===== src/rtl/mesm6_alu_iter.sv =====
// mesm6_alu_iter: multicycle BESM-6 style integer/logical ALU holding the Y register.
// Single-cycle ops finish at the start edge; ADDC/COUNT/CLZ, SHIFT, PACK/UNPACK (and MUL)
// iterate in RUN. Define MESM6_ALU_MUL_EN to build the shift-add multiplier for op 11.
module mesm6_alu_iter #(
   parameter int unsigned WIDTH      = 48,
   parameter int unsigned SHIFT_STEP = 8,
   parameter int unsigned LANES      = 4
) (
   input  logic             clk,
   input  logic             reset_n,
   input  logic             start,
   input  logic [3:0]       op,
   input  logic             wy,
   input  logic [WIDTH-1:0] a,
   input  logic [WIDTH-1:0] b,
   output logic [WIDTH-1:0] result,
   output logic [WIDTH-1:0] y,
   output logic             busy,
   output logic             done
);

   localparam int unsigned CW     = 7;               // counts up to 127 (shift amount, WIDTH<=64)
   localparam int unsigned NCHUNK = WIDTH / LANES;

   localparam logic [3:0] OP_NOP    = 4'd0;
   localparam logic [3:0] OP_AND    = 4'd1;
   localparam logic [3:0] OP_OR     = 4'd2;
   localparam logic [3:0] OP_XOR    = 4'd3;
   localparam logic [3:0] OP_ADDC   = 4'd4;
   localparam logic [3:0] OP_COUNT  = 4'd5;
   localparam logic [3:0] OP_CLZ    = 4'd6;
   localparam logic [3:0] OP_SHIFT  = 4'd7;
   localparam logic [3:0] OP_PACK   = 4'd8;
   localparam logic [3:0] OP_UNPACK = 4'd9;
   localparam logic [3:0] OP_YTA    = 4'd10;
`ifdef MESM6_ALU_MUL_EN
   localparam logic [3:0] OP_MUL    = 4'd11;
`endif

   typedef enum logic [1:0] {IDLE, RUN, FIN} state_t;

   state_t             state_q;
   logic [3:0]         op_q;
   logic [WIDTH-1:0]   a_q, b_q, result_q, y_q;
   logic [2*WIDTH-1:0] sh_q;      // shift pair, pack accumulator (low half), product pair
   logic [CW-1:0]      cnt_q;     // remaining shift distance or iteration index
   logic               busy_q, done_q;

   assign result = result_q;
   assign y      = y_q;
   assign busy   = busy_q;
   assign done   = done_q;

   logic [CW-1:0]      pop_c, clz_c, step_c;
   logic [WIDTH-1:0]   eac_x_c, eac_c, pk_acc_c, pk_a_c, pk_b_c;
   logic [WIDTH:0]     eac_s_c;
   logic [2*WIDTH-1:0] shf_c;

   // Per-cycle datapath: end-around adder, shifter step and one pack/unpack chunk.
   always_comb begin
      pop_c = '0;
      clz_c = '0;
      for (int unsigned i = 0; i < WIDTH; i++) begin
         pop_c = pop_c + CW'(a_q[i]);
         if (a_q[i]) clz_c = CW'(WIDTH - i);
      end
      case (op_q)
         OP_COUNT: eac_x_c = WIDTH'(pop_c);
         OP_CLZ:   eac_x_c = WIDTH'(clz_c);
         default:  eac_x_c = a_q;
      endcase
      eac_s_c = {1'b0, eac_x_c} + {1'b0, b_q};
      eac_c   = eac_s_c[WIDTH-1:0] + WIDTH'(eac_s_c[WIDTH]);

      step_c = (cnt_q > CW'(SHIFT_STEP)) ? CW'(SHIFT_STEP) : cnt_q;
      shf_c  = b_q[WIDTH-1] ? (sh_q >> step_c) : (sh_q << step_c);

      // a_q/b_q act as shift registers so every position is read at a fixed bit
      pk_acc_c = sh_q[WIDTH-1:0];
      pk_a_c   = a_q;
      pk_b_c   = b_q;
      for (int unsigned l = 0; l < LANES; l++) begin
         if (op_q == OP_PACK) begin
            if (pk_b_c[0]) pk_acc_c = {pk_a_c[0], pk_acc_c[WIDTH-1:1]};
            pk_a_c = pk_a_c >> 1;
            pk_b_c = pk_b_c >> 1;
         end else begin
            if (pk_b_c[WIDTH-1]) begin
               pk_acc_c = {pk_acc_c[WIDTH-2:0], pk_a_c[WIDTH-1]};
               pk_a_c   = pk_a_c << 1;
            end else begin
               pk_acc_c = {pk_acc_c[WIDTH-2:0], 1'b0};
            end
            pk_b_c = pk_b_c << 1;
         end
      end
   end

`ifdef MESM6_ALU_MUL_EN
   logic [WIDTH:0]     mul_sum_c;
   logic [2*WIDTH-1:0] mul_c;

   // One shift-add multiply step: multiplier in the low half, partial product in the high half.
   always_comb begin
      mul_sum_c = {1'b0, sh_q[2*WIDTH-1:WIDTH]};
      if (sh_q[0]) mul_sum_c = mul_sum_c + {1'b0, a_q};
      mul_c = {mul_sum_c, sh_q[WIDTH-1:1]};
   end
`endif

   // Control FSM with registered result, Y, busy and done.
   always_ff @(posedge clk) begin
      if (!reset_n) begin
         state_q  <= IDLE;
         op_q     <= '0;
         a_q      <= '0;
         b_q      <= '0;
         result_q <= '0;
         y_q      <= '0;
         sh_q     <= '0;
         cnt_q    <= '0;
         busy_q   <= 1'b0;
         done_q   <= 1'b0;
      end else begin
         done_q <= 1'b0;
         case (state_q)
            IDLE: begin
               if (start) begin
                  op_q    <= op;
                  a_q     <= a;
                  b_q     <= b;
                  cnt_q   <= '0;
                  sh_q    <= '0;
                  // single-cycle ops complete at this edge; multicycle ops override below
                  state_q <= FIN;
                  done_q  <= 1'b1;
                  case (op)
                     OP_NOP: if (wy) y_q <= a;
                     OP_AND: begin result_q <= a & b; y_q <= '0; end
                     OP_OR:  begin result_q <= a | b; y_q <= '0; end
                     OP_XOR: begin result_q <= a ^ b; y_q <= a;  end
                     OP_YTA: result_q <= y_q;
                     OP_ADDC, OP_COUNT, OP_CLZ, OP_PACK, OP_UNPACK: begin
                        state_q <= RUN;
                        busy_q  <= 1'b1;
                        done_q  <= 1'b0;
                     end
                     OP_SHIFT: begin
                        sh_q    <= b[WIDTH-1] ? {a, {WIDTH{1'b0}}} : {{WIDTH{1'b0}}, a};
                        cnt_q   <= CW'(b[WIDTH-2 -: 6]);
                        state_q <= RUN;
                        busy_q  <= 1'b1;
                        done_q  <= 1'b0;
                     end
`ifdef MESM6_ALU_MUL_EN
                     OP_MUL: begin
                        sh_q    <= {{WIDTH{1'b0}}, b};
                        state_q <= RUN;
                        busy_q  <= 1'b1;
                        done_q  <= 1'b0;
                     end
`endif
                     default: ;
                  endcase
               end
            end
            RUN: begin
               case (op_q)
                  OP_ADDC, OP_COUNT, OP_CLZ: begin
                     result_q <= eac_c;
                     y_q      <= (op_q == OP_CLZ) ? (a_q << clz_c) : '0;
                     state_q  <= FIN;
                     busy_q   <= 1'b0;
                     done_q   <= 1'b1;
                  end
                  OP_SHIFT: begin
                     sh_q  <= shf_c;
                     cnt_q <= cnt_q - step_c;
                     if (cnt_q == step_c) begin
                        if (b_q[WIDTH-1]) {result_q, y_q} <= shf_c;
                        else              {y_q, result_q} <= shf_c;
                        state_q <= FIN;
                        busy_q  <= 1'b0;
                        done_q  <= 1'b1;
                     end
                  end
                  OP_PACK, OP_UNPACK: begin
                     sh_q[WIDTH-1:0] <= pk_acc_c;
                     a_q             <= pk_a_c;
                     b_q             <= pk_b_c;
                     cnt_q           <= cnt_q + 1'b1;
                     if (cnt_q == CW'(NCHUNK - 1)) begin
                        result_q <= pk_acc_c;
                        y_q      <= '0;
                        state_q  <= FIN;
                        busy_q   <= 1'b0;
                        done_q   <= 1'b1;
                     end
                  end
`ifdef MESM6_ALU_MUL_EN
                  OP_MUL: begin
                     sh_q  <= mul_c;
                     cnt_q <= cnt_q + 1'b1;
                     if (cnt_q == CW'(WIDTH - 1)) begin
                        {result_q, y_q} <= mul_c;
                        state_q <= FIN;
                        busy_q  <= 1'b0;
                        done_q  <= 1'b1;
                     end
                  end
`endif
                  default: begin
                     state_q <= FIN;
                     busy_q  <= 1'b0;
                     done_q  <= 1'b1;
                  end
               endcase
            end
            FIN:     state_q <= IDLE;
            default: state_q <= IDLE;
         endcase
      end
   end

endmodule

===== config.mk =====
export PLATFORM = ihp-sg13g2
export DESIGN_NAME = mesm6_alu_iter
export DESIGN_NICKNAME = d
export VERILOG_FILES = /design/src/rtl/mesm6_alu_iter.sv
export SDC_FILE = /design/constraint.sdc
export NUM_CORES = 2
export LEC_CHECK = 0
export BUFFER_PORTS_ARGS = -buffer_cell sg13g2_buf_2
export CAP_MARGIN = 10
export CORE_ASPECT_RATIO = 1.2
export CORE_MARGIN = 22
export CORE_UTILIZATION = 50
export CTS_BUF_LIST = sg13g2_buf_16
export DETAILED_ROUTE_END_ITERATION = 10
export GPL_TIMING_DRIVEN = 0
export HOLD_SLACK_MARGIN = 0.1
export PLACE_DENSITY_LB_ADDON = 0.15
export SYNTH_ARGS = -nofsm -noshare
export SYNTH_HDL_FRONTEND = slang
export SYNTH_SLANG_ARGS = --single-unit

===== constraint.sdc =====
create_clock -name clk -period 13.2 [get_ports clk]
set_input_delay 2.64 -clock clk [delete_from_list [all_inputs] [get_ports clk]]
set_output_delay 2.64 -clock clk [all_outputs]
set_load 0.01 [all_outputs]

==> results.json <==
{
  "r2r_start": "op_q[2]",
  "rsz0062_at_grt": "no",
  "cts_tree": "done",
  "die_x_microns": 416.2,
  "crit_fanout": 8,
  "antenna_found_initial": 5,
  "postSynthCellCount": 7290,
  "violations": "design-rule violations",
  "syn_area_sq_mm": 0.08311,
  "grt_usage_pct": 26.30,
  "ys.warnings.count": 1,
  "drv_fanout": 0,
  "cp-start-kind": "flop",
  "slew_viol_final": 0,
  "cts_setup_buffers": 0,
  "drc_errors": 27,
  "status": "finished, violations left",
  "layout-drive-gt1-share_pct": 2.946,
  "vdd_drop_max_v": 0.003486,
  "routedWlPerCell_microns": 51.58,
  "gp_congestion": 0.9635,
  "dr.pass1.iters": 11,
  "internal_power_uw": 2615,
  "drt_iter0_markers": 12420,
  "crit_type": "reg -> reg",
  "netSwitchingFraction_pct": 41.52,
  "initial_core_util_pct": 50.52,
  "grt_use_metal2_pct": 53.92,
  "hold-path-cell-count": 2,
  "nNetsFinal": 8487,
  "yosysTopAreaCell": "dfrbpq_1",
  "endpoint_kind": "flop",
  "io_pins": 202,
  "postRouteWirelength_microns": 432700,
  "clock_sinks": 303,
  "htree_levels": 3,
  "cts-resized-gates": 0,
  "stdcell_area_sq_mm": 0.09313,
  "regToRegSetupSlack_ns": 5.02,
  "cp-startpoint": "op_q[2]",
  "reg2regPathDepth": 42,
  "setup_violations": 0,
  "finalClockSkew_ns": 0.03957,
  "tightestPinTransition_ns": 0.9124,
  "leakagePower_uw": 4.750,
  "timing.fmax_mhz": 122.2,
  "clockBufferDepth": 3,
  "finalCritPeriodShare_pct": 62.00,
  "p_seq_share_pct": 30.2,
  "hold_path_end": "result[7]",
  "area_growth_pct": 12.05,
  "num-fill-cells": 10090,
  "powerDensity_mw_per_mm2": 48.10,
  "ant_nets": 0,
  "n_tap_cell": 0,
  "overflow": 0,
  "synthTopCellsByArea": "dfrbpq_1 (18%), mux2_1 (12%), a21oi_1 (9.6%)",
  "synthSimpleGateAreaFrac_pct": 26.86,
  "rows": 117,
  "synth_compound_area_share_pct": 26.68,
  "hold_viol_final": 0,
  "crit_top_cell": "buf_1",
  "grt_max_degree": 9,
  "yosys.area.top_type_share_pct": 17.86,
  "grt_pass1_wl_microns": 566100,
  "top_usage_layer": "Metal2",
  "clk_latency_ns": 0.36,
  "place_area_sq_mm": 0.09087,
  "ys_types": 40,
  "clkPwrFrac_pct": 19.6,
  "ys_seq_area_share_pct": 17.86,
  "cts_made_buffers": 47,
  "die_y_microns": 490.6,
  "hold_buffers": 0,
  "cap_violations": 0,
  "tns_ns": 0,
  "worst_path_max_delay_cell": "nor4_1",
  "required_ns": 13.41,
  "synth_comb_area_leader": "simple AND/OR/NAND/NOR gates",
  "gr-usage-metal4_pct": 18.45,
  "period_minus_slack_ns": 8.184,
  "yosys_most_used_dff": "dfrbpq_1",
  "core_area_sq_mm": 0.1645,
  "via_per_inst": 8.221,
  "worst_ep_arrival_time_ns": 8.39,
  "slew_headroom_pct": 63.61,
  "timing.rr.end": "result[41]",
  "muxShareOfSynthArea_pct": 14.20,
  "ctsRootBufferMaster": "buf_16",
  "avgSynthCellArea_sq_um": 11.40,
  "synth_xor_area_share_pct": 3.615,
  "port_buffers": 100,
  "slowest_delay_ns": 0.59,
  "clkTransAtPathRegs_ns": 0.03,
  "hp-class": "reg -> reg",
  "synth-seq-cells": 303,
  "p_sw_uw": 1860,
  "grt_pass1_vias": 59040,
  "grt.metal3_usage_pct": 35.54,
  "dpl.hpwl_microns": 367800,
  "p_comb_share_pct": 50.2,
  "die-area_sq_mm": 0.2042,
  "num_vias": 68970,
  "min_from": "result[7]"
}
layout make-up:
cell class / instances / area (sq um) / share of cell area, %
Antenna cell: 5 / 27.22 / 0.02922
Inverter: 185 / 1007 / 1.081
Multi-Input combinational cell: 5762 / 59310 / 63.69
Clock inverter: 1 / 5.443 / 0.005845
Timing Repair Buffer: 742 / 5567 / 5.977
Sequential cell: 303 / 14840 / 15.94
Buffer: 1039 / 7940 / 8.526
Tie cell: 303 / 2199 / 2.361
Clock buffer: 49 / 2223 / 2.387
worst max-delay path, delay by kind of cell, from the launching register on:
family | cells | cell delay, ns
DFF | 1 | 0.18
AOI/OAI and AO/OA | 1 | 0.10
and+or+nand+nor | 11 | 1.78
buffers and inverters | 27 | 5.49
xor gates and xnor gates | 3 | 0.36
cells in the mapped netlist (3+ instances only):
master / n
buf_8: 9
nor4_1: 75
and2_1: 126
inv_1: 185
nor3_1: 315
xor2_1: 57
buf_1: 962
and4_1: 11
mux2_1: 556
nor2_1: 1056
a221oi_1: 245
xnor2_1: 150
mux4_1: 45
and3_1: 21
or3_1: 19
nand4_1: 43
buf_2: 50
nand3b_1: 14
o21ai_1: 830
a21o_1: 69
nand2_1: 613
a21oi_1: 879
buf_4: 17
or2_1: 84
a22oi_1: 193
dfrbpq_1: 303
nor2b_1: 110
a21oi_2: 8
nor4_2: 4
nand3_1: 132
nand2b_1: 87
nor2_2: 3
or4_1: 11
through the flow:
step	total power (uW)	hold WS, ns	setup slack [ns]	utilization (%)	cells
floorplan	2716	0.2858	7.933	-	7592
global placement	3336	0.2849	6.227	52.40	7692
detailed placement	3463	0.2934	5.639	55.23	8334
CTS	4321	0.2993	5.583	56.59	8384
global route	4572	0.3167	5.061	56.60	8389
finish	4480	0.3019	5.016	56.60	8389
registers in the layout, indices dropped and copies added (netlist names):
register  flops
sh_q         96
a_q          48
b_q          48
result       48
y            48
cnt_q         7
op_q          4
state_q       2
busy          1
done          1
per-layer routing:
layer	routed length, microns	vias to the layer above	share of wire, %
Metal2	142700	31050	33
Metal4	121300	1815	28
Metal5	13870	-	3.2
Metal3	154900	8574	36
Metal1	-	27530	-
power by group through the flow:
stage / logic [uW] / clock network [uW] / registers (uW)
2_1_floorplan: 1360 / 0 / 1350
3_3_place_gp: 1970 / 0 / 1360
3_5_place_dp: 2100 / 0 / 1360
4_1_cts: 2110 / 858 / 1350
5_1_grt: 2320 / 896 / 1360
6_report: 2250 / 877 / 1350
cell families (layout without fill, tap and decap cells):
family          count (synthesis)  in the layout
compound gates               2226           2226
buf+inv                      1224           2016
mux                           601            601
other cells                     1            308
xor+xnor                      207            207
simple gates                 2728           2728
flops                         303            303
how the worst max path moves through the flow:
stage                      end  slack (ns)  depth (start not counted)
finish              result[41]        5.02                         42
global route        result[47]        5.06                         44
CTS                 result[41]        5.58                         42
detailed placement  result[41]        5.64                         42
global placement    result[38]        6.23                         40
floorplan           result[47]        7.93                         44
cell usage in the layout, fill, tap and decap left out, drive strengths merged, types with 71 or more instances in the layout:
master and n:
tiehi 303, nor3 316, a22oi 193, a21o 71
o21ai 830, a21oi 887, nor4 79, nor2 1059
dfrbpq 303, or2 84, nand2b 88, nand3 132
nand2 614, a221oi 245, nor2b 111, mux2 556
buf 1830, xnor2 150, and2 126, inv 186
(Power assumes the default switching activity.)
